This run uses the IHP SG13G2 PDK with a modified .lib file. The gates' delay, capacitance and power values were changed, so the results differ from those of the original IHP SG13G2. The other PDK files (.lef, .gds, wire RC) are unchanged.

==> src/rtl/fc_in_buffer.sv <==
// Ping-pong activation buffer: collects IN serial WIDTH-bit words per frame and holds the frame stable for the FC layer.
// Optional framing check (s_last, err, zero-fill of short frames) enabled by defining FC_IN_LAST_CHECK_EN.
module fc_in_buffer #(
  parameter int WIDTH = 8,
  parameter int IN    = 128
) (
  input  logic             clk,
  input  logic             rst,
  input  logic             s_valid,
  output logic             s_ready,
  input  logic [WIDTH-1:0] s_data,
`ifdef FC_IN_LAST_CHECK_EN
  input  logic             s_last,
  output logic             err,
`endif
  output logic             m_valid,
  input  logic             m_ready,
  output logic [WIDTH-1:0] x [0:IN-1]
);

  localparam int CW = (IN > 1) ? $clog2(IN) : 1;
  localparam logic [CW-1:0] LAST_IDX = CW'(IN - 1);

  logic             wr_bank;
  logic             rd_bank;
  logic [CW-1:0]    wr_cnt;
  logic [1:0]       full;
  logic [1:0]       full_nxt;

  logic [WIDTH-1:0] bank0 [0:IN-1];
  logic [WIDTH-1:0] bank1 [0:IN-1];

  logic             accept;
  logic             rel;
  logic             we;
  logic             close;
  logic [WIDTH-1:0] wdata;

`ifdef FC_IN_LAST_CHECK_EN
  localparam logic [0:0] ST_LOAD = 1'b0;
  localparam logic [0:0] ST_FILL = 1'b1;

  logic [0:0] state;
  logic       filling;

  assign filling = (state == ST_FILL);
  assign s_ready = ~full[wr_bank] & ~filling & ~rst;
  assign accept  = s_valid & s_ready;
  // Zero-fill reuses the normal write path, one entry per cycle, so the close logic is shared.
  assign we      = accept | filling;
  assign wdata   = filling ? '0 : s_data;
  assign close   = we && (wr_cnt == LAST_IDX);

  always_ff @(posedge clk) begin
    if (rst) begin
      state <= ST_LOAD;
      err   <= 1'b0;
    end else begin
      if (filling && close) begin
        state <= ST_LOAD;
      end else if (accept && s_last && (wr_cnt != LAST_IDX)) begin
        state <= ST_FILL;
        err   <= 1'b1;
      end
      if (accept && !s_last && (wr_cnt == LAST_IDX)) begin
        err <= 1'b1;
      end
    end
  end
`else
  assign s_ready = ~full[wr_bank] & ~rst;
  assign accept  = s_valid & s_ready;
  assign we      = accept;
  assign wdata   = s_data;
  assign close   = accept && (wr_cnt == LAST_IDX);
`endif

  assign m_valid = full[rd_bank];
  assign rel     = m_valid & m_ready;

  // Close and release always target different banks, so both updates apply together.
  always_comb begin
    full_nxt = full;
    if (rel) begin
      full_nxt[rd_bank] = 1'b0;
    end
    if (close) begin
      full_nxt[wr_bank] = 1'b1;
    end
  end

  always_ff @(posedge clk) begin
    if (rst) begin
      wr_bank <= 1'b0;
      rd_bank <= 1'b0;
      wr_cnt  <= '0;
      full    <= '0;
    end else begin
      full <= full_nxt;
      if (we) begin
        wr_cnt <= close ? '0 : wr_cnt + 1'b1;
      end
      if (close) begin
        wr_bank <= ~wr_bank;
      end
      if (rel) begin
        rd_bank <= ~rd_bank;
      end
    end
  end

  always_ff @(posedge clk) begin
    if (we) begin
      if (wr_bank) begin
        bank1[wr_cnt] <= wdata;
      end else begin
        bank0[wr_cnt] <= wdata;
      end
    end
  end

  always_comb begin
    for (int unsigned k = 0; k < IN; k++) begin
      x[k] = rd_bank ? bank1[k] : bank0[k];
    end
  end

endmodule

==> config.mk <==
export PLATFORM = ihp-sg13g2
export DESIGN_NAME = fc_in_buffer
export DESIGN_NICKNAME = d
export VERILOG_FILES = /design/src/rtl/fc_in_buffer.sv
export SDC_FILE = /design/constraint.sdc
export NUM_CORES = 2
export LEC_CHECK = 0
export BUFFER_PORTS_ARGS = -buffer_cell sg13g2_buf_2
export CAP_MARGIN = 10
export CORE_ASPECT_RATIO = 0.75
export CORE_UTILIZATION = 40
export CTS_CLUSTER_SIZE = 8
export DETAILED_ROUTE_END_ITERATION = 12
export HOLD_SLACK_MARGIN = 0.12
export LIB_FILES = /design/modified/sg13g2_stdcell_typ_1p20V_25C.lib
export PLACE_DENSITY = 0.6
export SETUP_SLACK_MARGIN = 0.15
export SYNTH_ARGS = -nofsm -noshare
export SYNTH_HDL_FRONTEND = slang
export SYNTH_SLANG_ARGS = --single-unit
==> constraint.sdc <==
create_clock -name clk -period 4.16 [get_ports clk]
set_input_delay 0 -clock clk [delete_from_list [all_inputs] [get_ports clk]]
set_output_delay 0 -clock clk [all_outputs]
set_load 0.01 [all_outputs]
==> ihp-sg13g2_excerpts/config.mk <==
# Excerpt of ihp-sg13g2/config.mk
# A value set with ?= is a default, which the design's own settings replace.
export DONT_USE_CELLS += \
sg13g2_lgcp_1 \
sg13g2_sighold \
sg13g2_slgcp_1 \
sg13g2_dfrbp_2
export IO_PLACER_V ?= Metal2
export IO_PLACER_H ?= Metal3
export CORE_MARGIN ?= 17.5
export PLACE_DENSITY ?= 0.65
export MIN_ROUTING_LAYER    ?= Metal2
export MAX_ROUTING_LAYER    ?= Metal5
==> ihp-sg13g2_excerpts/tech.lef <==
# Excerpt of ihp-sg13g2/lef/sg13g2_tech.lef
LAYER Metal1
  TYPE ROUTING ;
  DIRECTION HORIZONTAL ;
  PITCH 0.42 ;
  WIDTH 0.16 ;
END Metal1
LAYER Metal2
  TYPE ROUTING ;
  DIRECTION VERTICAL ;
  PITCH 0.48 ;
  WIDTH 0.20 ;
END Metal2
LAYER Metal3
  TYPE ROUTING ;
  DIRECTION HORIZONTAL ;
  PITCH 0.42 ;
  WIDTH 0.20 ;
END Metal3
LAYER Metal4
  TYPE ROUTING ;
  DIRECTION VERTICAL ;
  PITCH 0.48 ;
  WIDTH 0.20 ;
END Metal4
LAYER Metal5
  TYPE ROUTING ;
  DIRECTION HORIZONTAL ;
  PITCH 0.42 ;
  WIDTH 0.20 ;
END Metal5
# Excerpt of ihp-sg13g2/lef/sg13g2_stdcell.lef
SITE CoreSite
  CLASS CORE ;
  SIZE 0.48 BY 3.78 ;
END CoreSite
==> ihp-sg13g2_excerpts/setRC.tcl <==
# Excerpt of ihp-sg13g2/setRC.tcl
# Resistance in kohm and capacitance in pF, per um of wire. Final timing uses extracted values instead.
set_layer_rc -layer Metal2 -resistance 2.53519E-03 -capacitance 1.69121E-04
set_layer_rc -layer Metal3 -resistance 1.54329E-03 -capacitance 1.82832E-04
set_layer_rc -layer Metal4 -resistance 6.31424E-04 -capacitance 1.66454E-04
set_layer_rc -layer Metal5 -resistance 6.84051E-04 -capacitance 8.57431E-05
set_wire_rc -signal -resistance 2.07259E-03 -capacitance 1.73072E-04
set_wire_rc -clock -resistance 2.48603E-03 -capacitance 1.44812E-04
==> ihp-sg13g2_excerpts/modified/cells.lib <==
/* modified .lib: these are not the original PDK's values */
/* Excerpt of the modified library that the flow read. Cells: for some kinds of gate, the type with
   the most total area after synthesis. Some cells of the worst setup path after synthesis are
   included. Some of that path's arcs have their delay table, with only the index points near the
   path's slews and loads. Where several tables fit an arc's edges, the slowest sets its delay;
   tables that set no delay on this path are left out. Further tables are examples, with their first
   few index points only. Other cells, attributes and tables are omitted. */
/* /design/modified/sg13g2_stdcell_typ_1p20V_25C.lib (modified) */
library (sg13g2_stdcell_typ_1p20V_25C) {
  delay_model : table_lookup;
  capacitive_load_unit (1,pf);
  leakage_power_unit : "1pW";
  time_unit : "1ns";
  voltage_unit : "1V";
  input_threshold_pct_fall : 50;
  input_threshold_pct_rise : 50;
  nom_voltage : 1.2;
  output_threshold_pct_fall : 50;
  output_threshold_pct_rise : 50;
  slew_lower_threshold_pct_fall : 20;
  slew_lower_threshold_pct_rise : 20;
  slew_upper_threshold_pct_fall : 80;
  slew_upper_threshold_pct_rise : 80;
  power_lut_template (POWER_7x7ds1) {
    variable_1 : input_transition_time;
    variable_2 : total_output_net_capacitance;
  }
  lu_table_template (TIMING_DELAY_7x7ds1) {
    variable_1 : input_net_transition;
    variable_2 : total_output_net_capacitance;
  }
  power_lut_template (passive_POWER_7x1ds1) {
    variable_1 : input_transition_time;
  }
  cell (sg13g2_a21oi_1) {
    area : 9.072;
    cell_leakage_power : 208.348;
    pin (Y) {
      direction : "output";
      function : "!((A1*A2)+B1)";
      timing () {
        related_pin : "A1";
        timing_sense : negative_unate;
        timing_type : combinational;
        cell_rise (TIMING_DELAY_7x7ds1) {
          index_1 ("0.0186, 0.0966, 0.174");
          index_2 ("0.001, 0.0234, 0.039");
          values ( \
            "0.0516012, 0.196573, 0.29561", \
            "0.0799126, 0.232278, 0.331781", \
            "0.0954103, 0.262297, 0.363066" \
          );
        }
      }
    }
    pin (A1) {
      direction : "input";
      capacitance : 0.00268239;
    }
    pin (A2) {
      direction : "input";
      capacitance : 0.00271405;
    }
    pin (B1) {
      direction : "input";
      capacitance : 0.00256168;
    }
  }
  cell (sg13g2_and2_1) {
    area : 9.072;
    cell_leakage_power : 196.782;
    pin (X) {
      direction : "output";
      function : "(A*B)";
      timing () {
        related_pin : "A";
        timing_sense : positive_unate;
        timing_type : combinational;
        cell_rise (TIMING_DELAY_7x7ds1) {
          index_1 ("0.0186, 0.0966, 0.174");
          index_2 ("0.001, 0.0234, 0.039");
          values ( \
            "0.0596677, 0.121574, 0.160907", \
            "0.0886385, 0.151421, 0.190685", \
            "0.10765, 0.171176, 0.210643" \
          );
        }
      }
    }
    pin (A) {
      direction : "input";
      capacitance : 0.00193235;
    }
    pin (B) {
      direction : "input";
      capacitance : 0.00192745;
    }
  }
  cell (sg13g2_buf_4) {
    area : 14.5152;
    cell_leakage_power : 441.934;
    pin (X) {
      direction : "output";
      function : "A";
      internal_power () {
        related_pin : "A";
        rise_power (POWER_7x7ds1) {
          index_1 ("0.0186, 0.0966, 0.174");
          index_2 ("0.001, 0.0936, 0.156");
          values ( \
            "0.0143508, 0.0157676, 0.0158804", \
            "0.0141406, 0.0151286, 0.0153728", \
            "0.0143614, 0.0149266, 0.0150784" \
          );
        }
      }
    }
    pin (A) {
      direction : "input";
      capacitance : 0.00373917;
    }
  }
  cell (sg13g2_buf_8) {
    area : 23.5872;
    pin (X) {
      direction : "output";
      function : "A";
      timing () {
        related_pin : "A";
        timing_sense : positive_unate;
        timing_type : combinational;
        cell_fall (TIMING_DELAY_7x7ds1) {
          index_1 ("0.0186, 0.0966, 0.174");
          index_2 ("0.001, 0.1872, 0.312");
          values ( \
            "0.0643016, 0.131156, 0.167588", \
            "0.102202, 0.17029, 0.206784", \
            "0.127436, 0.197731, 0.23424" \
          );
        }
      }
    }
    pin (A) {
      direction : "input";
      capacitance : 0.00865144;
    }
  }
  cell (sg13g2_dfrbpq_1) {
    area : 48.9888;
    cell_leakage_power : 791.3;
    pin (Q) {
      direction : "output";
      function : "IQ";
      timing () {
        related_pin : "CLK";
        timing_sense : non_unate;
        timing_type : rising_edge;
        cell_fall (TIMING_DELAY_7x7ds1) {
          index_1 ("0.0186, 0.0966");
          index_2 ("0.001, 0.0234");
          values ( \
            "0.223713, 0.303221", \
            "0.278246, 0.357937" \
          );
        }
      }
    }
    pin (CLK) {
      direction : "input";
      capacitance : 0.0025758;
      internal_power () {
        rise_power (passive_POWER_7x1ds1) {
          index_1 ("0.0186, 0.0966");
          values ( \
            "0.0133666, 0.0128992" \
          );
        }
      }
    }
    pin (D) {
      direction : "input";
      capacitance : 0.00132025;
    }
    pin (RESET_B) {
      direction : "input";
      capacitance : 0.00473059;
    }
    ff (IQ,IQN) {
      clear : "RESET_B'";
      clocked_on : "CLK";
      next_state : "D";
    }
  }
  cell (sg13g2_inv_1) {
    area : 5.4432;
    cell_leakage_power : 103.955;
    pin (Y) {
      direction : "output";
      function : "!(A)";
      timing () {
        related_pin : "A";
        timing_sense : negative_unate;
        timing_type : combinational;
        cell_rise (TIMING_DELAY_7x7ds1) {
          index_1 ("0.0186, 0.0966");
          index_2 ("0.001, 0.0234, 0.039");
          values ( \
            "0.0252946, 0.104423, 0.157609", \
            "0.0489951, 0.156676, 0.211981" \
          );
        }
      }
    }
    pin (A) {
      direction : "input";
      capacitance : 0.00275275;
    }
  }
  cell (sg13g2_mux2_1) {
    area : 18.144;
    cell_leakage_power : 261.119;
    pin (X) {
      direction : "output";
      function : "(!S*A0)+(S*A1)";
      timing () {
        related_pin : "S";
        timing_sense : negative_unate;
        timing_type : combinational;
        when : "(A0 * !A1)";
        cell_fall (TIMING_DELAY_7x7ds1) {
          index_1 ("0.0186, 0.0966");
          index_2 ("0.001, 0.0234");
          values ( \
            "0.135835, 0.20059", \
            "0.168552, 0.233237" \
          );
        }
      }
      internal_power () {
        related_pin : "S";
        rise_power (POWER_7x7ds1) {
          index_1 ("0.0186, 0.0966");
          index_2 ("0.001, 0.0234");
          values ( \
            "0.00753372, 0.00784962", \
            "0.00745791, 0.00775779" \
          );
        }
      }
    }
    pin (A0) {
      direction : "input";
      capacitance : 0.00297519;
    }
    pin (A1) {
      direction : "input";
      capacitance : 0.00308653;
    }
    pin (S) {
      direction : "input";
      capacitance : 0.00540383;
    }
  }
  cell (sg13g2_nand2_1) {
    area : 7.2576;
    cell_leakage_power : 101.557;
    pin (Y) {
      direction : "output";
      function : "!(A*B)";
      timing () {
        related_pin : "A";
        timing_sense : negative_unate;
        timing_type : combinational;
        cell_rise (TIMING_DELAY_7x7ds1) {
          index_1 ("0.0186, 0.0966, 0.174");
          index_2 ("0.001, 0.0234, 0.039");
          values ( \
            "0.0218093, 0.0833859, 0.124892", \
            "0.0419574, 0.124332, 0.167319", \
            "0.0520121, 0.156776, 0.204897" \
          );
        }
      }
    }
    pin (A) {
      direction : "input";
      capacitance : 0.00236646;
    }
    pin (B) {
      direction : "input";
      capacitance : 0.00244206;
    }
  }
  cell (sg13g2_nor2_1) {
    area : 7.2576;
    cell_leakage_power : 104.484;
    pin (Y) {
      direction : "output";
      function : "!(A+B)";
    }
    pin (A) {
      direction : "input";
      capacitance : 0.00243254;
    }
    pin (B) {
      direction : "input";
      capacitance : 0.00233525;
    }
  }
  cell (sg13g2_nor2_2) {
    area : 10.8864;
    pin (Y) {
      direction : "output";
      function : "!(A+B)";
      timing () {
        related_pin : "A";
        timing_sense : negative_unate;
        timing_type : combinational;
        cell_rise (TIMING_DELAY_7x7ds1) {
          index_1 ("0.0186, 0.0966, 0.174");
          index_2 ("0.001, 0.0234, 0.039");
          values ( \
            "0.0382128, 0.103017, 0.147013", \
            "0.0608463, 0.132791, 0.177559", \
            "0.0723527, 0.155908, 0.203288" \
          );
        }
      }
    }
    pin (A) {
      direction : "input";
      capacitance : 0.00464266;
    }
    pin (B) {
      direction : "input";
      capacitance : 0.00448346;
    }
  }
  cell (sg13g2_o21ai_1) {
    area : 9.072;
    cell_leakage_power : 233.018;
    pin (Y) {
      direction : "output";
      function : "!((A1+A2)*B1)";
      timing () {
        related_pin : "A1";
        timing_sense : negative_unate;
        timing_type : combinational;
        cell_rise (TIMING_DELAY_7x7ds1) {
          index_1 ("0.0186, 0.0966");
          index_2 ("0.001, 0.0234");
          values ( \
            "0.0715204, 0.239281", \
            "0.102023, 0.273954" \
          );
        }
      }
    }
    pin (A1) {
      direction : "input";
      capacitance : 0.00313554;
    }
    pin (A2) {
      direction : "input";
      capacitance : 0.00310676;
    }
    pin (B1) {
      direction : "input";
      capacitance : 0.00298496;
    }
  }
  cell (sg13g2_or2_1) {
    area : 9.072;
    cell_leakage_power : 133.278;
    pin (X) {
      direction : "output";
      function : "(A+B)";
      timing () {
        related_pin : "A";
        timing_sense : positive_unate;
        timing_type : combinational;
        cell_fall (TIMING_DELAY_7x7ds1) {
          index_1 ("0.0186, 0.0966");
          index_2 ("0.001, 0.0234");
          values ( \
            "0.12611, 0.214031", \
            "0.16604, 0.255079" \
          );
        }
      }
    }
    pin (A) {
      direction : "input";
      capacitance : 0.00281437;
    }
    pin (B) {
      direction : "input";
      capacitance : 0.00261872;
    }
  }
  cell (sg13g2_or3_1) {
    area : 12.7008;
    pin (X) {
      direction : "output";
      function : "(A+B+C)";
      timing () {
        related_pin : "B";
        timing_sense : positive_unate;
        timing_type : combinational;
        cell_fall (TIMING_DELAY_7x7ds1) {
          index_1 ("0.0186, 0.0966, 0.174");
          index_2 ("0.001, 0.0234");
          values ( \
            "0.174226, 0.276208", \
            "0.21253, 0.314877", \
            "0.24095, 0.345448" \
          );
        }
      }
    }
    pin (A) {
      direction : "input";
      capacitance : 0.00295742;
    }
    pin (B) {
      direction : "input";
      capacitance : 0.0028815;
    }
    pin (C) {
      direction : "input";
      capacitance : 0.00273951;
    }
  }
  cell (sg13g2_tiehi) {
    area : 7.2576;
    cell_leakage_power : 59.8081;
    pin (L_HI) {
      direction : "output";
      function : "1";
    }
  }
  cell (sg13g2_xnor2_1) {
    area : 14.5152;
    cell_leakage_power : 227.877;
    pin (Y) {
      direction : "output";
      function : "!(A^B)";
      timing () {
        related_pin : "A";
        timing_sense : non_unate;
        timing_type : combinational;
        cell_rise (TIMING_DELAY_7x7ds1) {
          index_1 ("0.0186, 0.0966");
          index_2 ("0.001, 0.0234, 0.039");
          values ( \
            "0.0435169, 0.149132, 0.221078", \
            "0.0655502, 0.174866, 0.247103" \
          );
        }
      }
    }
    pin (A) {
      direction : "input";
      capacitance : 0.00562179;
    }
    pin (B) {
      direction : "input";
      capacitance : 0.00508831;
    }
  }
}
# results with the modified .lib
# ---- Word level (Yosys, flattened, before mapping)
# Memories as Yosys holds them, arrays and structs flattened.
# Cells that the tools add are included.
dict set report word_totals {
  out_inout_bits 1026
  register_bits 11
  elab_cells 170
  ram_bits 2048
  n_memories 2
}
# name words word_bits read_ports rd_clocked_by_memory_dff wr line_no
set mem_list {}
lappend mem_list {bank0 128 8 128 0 1 30} ;# logic [WIDTH-1:0] bank0 [0:IN-1];
lappend mem_list {bank1 128 8 128 0 1 31} ;# logic [WIDTH-1:0] bank1 [0:IN-1];
dict set report classes {
  eq_ne 1
  n_reduce_logical 3
  n_bitwise 10
  n_mux 145
  addsub 1
  magnitude_cmp 4
}
# cell n
set op_table {}
lappend op_table {{$mux W8} 128}
lappend op_table {{$mux W1} 12}
lappend op_table {{$add A7 B1 Y7 const B} 1}
lappend op_table {{$eq A7 B7 Y1 const B} 1}
lappend op_table {{$mux W7} 1}
lappend op_table {{$lt A1 B2 Y1 const B} 2}
lappend op_table {{$mux W2} 2}
lappend op_table {{$not A1 Y1} 4}
lappend op_table {{$and A1 B1 Y1} 3}
lappend op_table {{$logic_and A1 B1 Y1} 3}
lappend op_table {{$and A2 B2 Y2} 1}
lappend op_table {{$demux W1 S1} 2}
lappend op_table {{$ge A1 B1 Y1 const B} 2}
lappend op_table {{$not A2 Y2} 1}
lappend op_table {{$or A2 B2 Y2} 1}

# ---- Logic depth before layout (Yosys ltp)
dict set report logic_depth {
  ltp_word 9
  depth_mapped 10
  mapped_depth_nobuf 4
}

# ---- Worst setup path before layout
# No wires, ideal clock.
dict set report synth_timing {
  kind {reg-to-reg}
  startpoint {register wr_bank}
  endpoint {memory bank0[111][0]}
  setup_slack_ps 2751
  path_stages_with_launch 10
  period_less_slack_ps 1409
  setup_ps 177
  arrival_ps 1232
  cell_sequence {dfrbpq_1 buf_8 or2_1 buf_4 or3_1 buf_4 buf_16 nor2_2 buf_8 mux2_1}
}
dict set report synth_via {
  elab_chain_len 7
  word_cells_on_any_way 8
  cone_classes {mux (5); bitwise (3)}
}
# item line_no
set synth_lines {}
lappend synth_lines {{from (decl)} 24} ;# logic wr_bank;
lappend synth_lines {{from (signal assigned)} 104} ;# wr_bank <= ~wr_bank;
lappend synth_lines {{$mux W1 (implied by the code) (2 in a row)} 71} ;# assign s_ready = ~full[wr_bank] & ~rst;
lappend synth_lines {{$not A1 Y1} 71}
lappend synth_lines {{$and A1 B1 Y1} 71}
lappend synth_lines {{$and A1 B1 Y1} 72} ;# assign accept = s_valid & s_ready;
lappend synth_lines {{$mux W1 (*)} 113} ;# if (we) begin
lappend synth_lines {{$mux W1 (implied by the code) (*)} 117} ;# bank0[wr_cnt] <= wdata;
lappend synth_lines {{to (decl)} 30}
# Mark *: on every way between the ends. The rest lies on a longest branch, timed or not. The select of a mux whose other input is x is not followed.

# ---- Worst setup path after layout
dict set report layout_timing {
  startpoint {input port rst}
  endpoint {memory bank0[91][2]}
}
dict set report layout_via {
  elab_chain_len 5
}
# item line_no
set layout_lines {}
lappend layout_lines {{from (decl)} 8} ;# input logic rst,
lappend layout_lines {{$not A1 Y1} 71}
lappend layout_lines {{$and A1 B1 Y1} 71}
lappend layout_lines {{$and A1 B1 Y1} 72}
lappend layout_lines {{$mux W1} 113}
lappend layout_lines {{$mux W1 (implied by the code)} 117}
# Every way passes these cells.

# ---- Cells and area after synthesis, for the excerpt's cell types
# cell n area_um2
set synth_cells_by_type {}
lappend synth_cells_by_type {dfrbpq_1 2059 100867.9}
lappend synth_cells_by_type {mux2_1 3074 55774.7}
lappend synth_cells_by_type {buf_4 219 3178.8}
lappend synth_cells_by_type {buf_8 90 2122.8}
lappend synth_cells_by_type {nand2_1 104 754.8}
lappend synth_cells_by_type {nor2_1 86 624.2}
lappend synth_cells_by_type {nor2_2 27 293.9}
lappend synth_cells_by_type {and2_1 18 163.3}
lappend synth_cells_by_type {xnor2_1 7 101.6}
lappend synth_cells_by_type {a21oi_1 3 27.2}
lappend synth_cells_by_type {inv_1 4 21.8}
lappend synth_cells_by_type {o21ai_1 2 18.1}
lappend synth_cells_by_type {or2_1 2 18.1}
lappend synth_cells_by_type {or3_1 1 12.7}
lappend synth_cells_by_type {tiehi 1 7.3}
lappend synth_cells_by_type {{types not in the excerpt (18)} 553 4920.7}
lappend synth_cells_by_type {total 6250 168907.9}

# ---- Slew, load and delay along the worst setup path after synthesis
# No wires, ideal clock.
dict set report synth_launch {
  kind {reg-to-reg}
  launch_clk_at_ns 0.0000
}
# cell arc edge_in_out in_slew_ns fanout output_load_pF arc_delay_ns t_out_ns
set synth_arcs {}
lappend synth_arcs {dfrbpq_1 CLK->Q rise->fall 0.0000 1 0.0085 0.2373 0.2373}
lappend synth_arcs {buf_8 A->X fall->fall 0.0522 7 0.0227 0.0885 0.3258}
lappend synth_arcs {or2_1 A->X fall->fall 0.0257 1 0.0036 0.1399 0.4657}
lappend synth_arcs {buf_4 A->X fall->fall 0.0405 7 0.0234 0.0904 0.5561}
lappend synth_arcs {or3_1 B->X fall->fall 0.0340 1 0.0036 0.1936 0.7496}
lappend synth_arcs {buf_4 A->X fall->fall 0.0491 6 0.0279 0.0978 0.8474}
lappend synth_arcs {buf_16 A->X fall->fall 0.0376 10 0.0465 0.0819 0.9293}
lappend synth_arcs {nor2_2 A->Y fall->rise 0.0258 1 0.0088 0.0631 0.9923}
lappend synth_arcs {buf_8 A->X rise->rise 0.0611 8 0.0436 0.0952 1.0875}
lappend synth_arcs {mux2_1 S->X rise->fall 0.0374 1 0.0013 0.1447 1.2322}
dict set report synth_path_end {
  arrival_ns 1.2322
  required_ns 3.9830
  setup_slack_ns 2.7508
}

# results with the modified .lib
==> results.md <==
- Worst-path clk slew: 20 ps
- Routed len/inst: 43.2 um
- Clk pwr share: 31.9%
- Most frequent cells after synthesis: 3,074 x mux2_1, 2,059 x dfrbpq_1, 294 x buf_1
- Post-CTS Setup Bufs: 0
- CP Max Fanout: 8
- Switching power: 6.83 mW
- Maximum clock insertion buffer count: 4
- Distinct cells, synth: 33
- Int Pwr: 42.5 mW
- Worst setup EP type: flip-flop
- Metal4 wire len: 3890 um
- Cell row count: 148
- Via count: 54.7k
- Antenna viol nets, final: 0
- Hold_sp: m_ready
- Metal2 WL: 211,000 um
- Io pins: 1,038
- Comb power frac: 1.8%
- Largest net degree at the start of global routing: 9
- Rel. slew slack: 60.6%
- Yosys warns: 1
- Hold Crit Class: in -> reg
- Global-route wire length before repair: 573,000 um
- Peak Freq: 0.328 GHz
- Post-Route Setup TNS: 0 ps
- CP startpoint kind: primary input
- Final Skew: 20.3 ps
- Root buffer cell: buf_16
- RSZ-0062 raised after global routing: no
- Main synth FF type: dfrbpq_1
- Register share of total power: 66.3%
- Critical path type: in -> reg
- Hold depth: 5
- Final Max Slew Viols: 0
- Drt first pass iters: 5
- P_leak: 16,000 nW
- Nets@finish: 9,563
- End of the worst hold path: full[1]
- DRC Markers: 0
- RePlAce Congestion: 0.556
- CTS tree: done
- Fin. Hold Viols: 0
- # Taps: 0
- Vias in the first global route: 61.7k
- Slew @ Worst Pin: 989 ps
- R2R Setup Slk: 1170 ps
- WL final: 414,000 um
- Clk Latency, worst-skew pair: 450 ps
- Post-layout minimum cycle time: 3050 ps
- Syn_area_per_cell: 27.0 sq um
- Metal3 wire len: 199,000 um
- Post-Synthesis Cells: 6,250
- Layout area overhead: 21.3%
- Share of the synthesized area in the top cell type: 59.7%
- Max-fanout violation count: 1
- Req. time, crit path: 4430 ps
- Final Cell Area: 0.205 sq mm
- Final setup fails: 0
- Die W: 785 um
- Synthesized cell area: 0.169 sq mm
- DIE HEIGHT: 598 um
- Critical path arrival: 3320 ps
- R2r endpoint: bank1[85][4]
- Most numerous cell in the Yosys netlist: mux2_1
- Failing checks: max-fanout violations
- Clock sinks: 2,059
- Top cells by area, synth: dfrbpq_1 60%, mux2_1 33%, buf_4 1.9%
- Power Density: 241 mW/mm^2
- Max_cap viols: 0
- Core area: 0.419 sq mm
- Reg2Reg Depth: 4
- Synth Register Bits: 2,059
- CTS buffer count: 331
- Port Buffers: 1,037
- Tcrit/Tclk final: 73.3%
- Congestion Overflow GR: 0
- Gr usage total: 10.9%
- H-Tree Depth: 6
- Initial antenna violation count: 4
- DRT iter0 DRCs: 2,174
- Fraction of layout instances using a drive strength above 1: 15.8%
- Post-DP Area: 0.189 sq mm
- Vias per std cell: 5.71
- Sw Ratio: 13.8%
- Post-DP HPWL: 327,000 um
- Die area: 0.469 sq mm
- Initial Util: 40.3%
- Maximum VDD drop: 9.67 mV
- Run status: finished with violations
- R2R Path Start: wr_cnt[4]
- Dominant cell type by area after synthesis: dfrbpq_1
- Sequential area share after synthesis: 59.7%
## per-stage QoR
stage	total power [mW]	cells	utilization [%]	setup slack [ps]	hold slack [ps]
2_1_floorplan	33.4	8308	-	2750	133
3_3_place_gp	33.8	9203	45.0	911	253
3_5_place_dp	33.8	9203	45.0	1030	258
4_1_cts	49.4	9564	48.8	923	159
5_1_grt	50.3	9564	48.8	728	212
6_report	49.3	9571	48.8	1110	353
## per-layer routing
metal	share of wire (%)	global-route usage (%)	vias to the layer above
Metal3	48	19.2	431
Metal1	-	-	28075
Metal5	0.10	0.0413	-
Metal4	0.94	0.123	10
Metal2	51	24.8	26171
## layout make-up
cell class / instances / area, sq um
sequential: 2059 / 101000
antenna: 7 / 38.1
clock inverter: 1 / 10.9
tie: 2059 / 14900
timing repair buffer: 1639 / 14000
multi-input combinational: 3457 / 59300
inverter: 4 / 21.8
clock buffer: 345 / 15600
fill: 22398 / 215000
## logic make-up (layout without fill, tap and decap cells)
family          count (synthesis)  count (layout)  share of synthesized area (%)
flops                        2059            2059                           59.7
buf+inv                       733            1989                           5.16
xor+xnor                        7               7                         0.0602
simple gates                  370             370                           2.01
compound gates                  6               6                         0.0344
mux                          3074            3074                           33.0
other cells                     1            2066                        0.00430
## how the worst max path moves through the flow
stage	start	to	slack [ps]	cells past startpoint
after floorplan	wr_bank	bank0[111][0]	2750	9
after global placement	wr_cnt[4]	bank1[85][4]	910	4
after detailed placement	rst	bank0[91][2]	1030	9
after CTS	rst	bank0[91][2]	920	11
after global routing	rst	bank0[91][2]	730	11
final	rst	bank0[91][2]	1110	11
## timing repair
action | in CTS | in global routing
resized for setup | 0 | 0
hold buffers | 15 | 0
hold endpoints to repair | 230 | 0
## sequential cells by signal (all words and copies together), names as in the netlist
signal   flops
bank1     1024
rd_bank      1
full         2
wr_bank      1
wr_cnt       7
bank0     1024
## power groups by stage
stage	combinational [mW]	sequential (mW)	clock [mW]
6_report	0.885	32.7	15.8
2_1_floorplan	0.487	33.0	0
3_3_place_gp	0.855	33.0	0
4_1_cts	0.875	32.7	15.8
5_1_grt	1.01	32.7	16.6
3_5_place_dp	0.863	33.0	0
## cells in the final DEF, fill, tap and decap left out
| master | netlist | final |
|---|---|---|
| nor2_2 | 27 | 27 |
| nor3_1 | 11 | 11 |
| nor4_2 | 11 | 11 |
| nand3b_1 | 3 | 3 |
| nand3_1 | 6 | 6 |
| tiehi | 1 | 2059 |
| inv_1 | 4 | 4 |
| and2_1 | 18 | 18 |
| nand4_1 | 9 | 9 |
| or3_1 | 1 | 1 |
| a21oi_1 | 3 | 3 |
| a21o_1 | 1 | 1 |
| and4_1 | 1 | 1 |
| buf_16 | 3 | 345 |
| or4_1 | 1 | 1 |
| nand2_1 | 104 | 104 |
| nand2_2 | 58 | 58 |
| or2_1 | 2 | 2 |
| dlygate4sd3_1 | 0 | 15 |
| nor2b_1 | 8 | 8 |
| nor4_1 | 4 | 4 |
| dfrbpq_1 | 2059 | 2059 |
| inv_4 | 0 | 1 |
| nand2b_1 | 14 | 14 |
| buf_4 | 219 | 3 |
| nor3_2 | 3 | 3 |
| mux2_1 | 3074 | 3074 |
| and3_1 | 2 | 2 |
| buf_1 | 294 | 558 |
| o21ai_1 | 2 | 2 |
| xnor2_1 | 7 | 7 |
| antennanp | 0 | 7 |
| nor2_1 | 86 | 86 |
| nand2b_2 | 1 | 1 |
| buf_8 | 90 | 1 |
| buf_2 | 123 | 1062 |
## worst max-delay path: stages
cell and delay, ps:
dlygate4sd3_1 360, dlygate4sd3_1 390, buf_2 130, buf_1 140
nand2b_2 130, buf_1 130, buf_1 180, nor3_1 650
buf_1 420, nand2_1 530, mux2_1 240
Power figures use the tool's default switching activity.
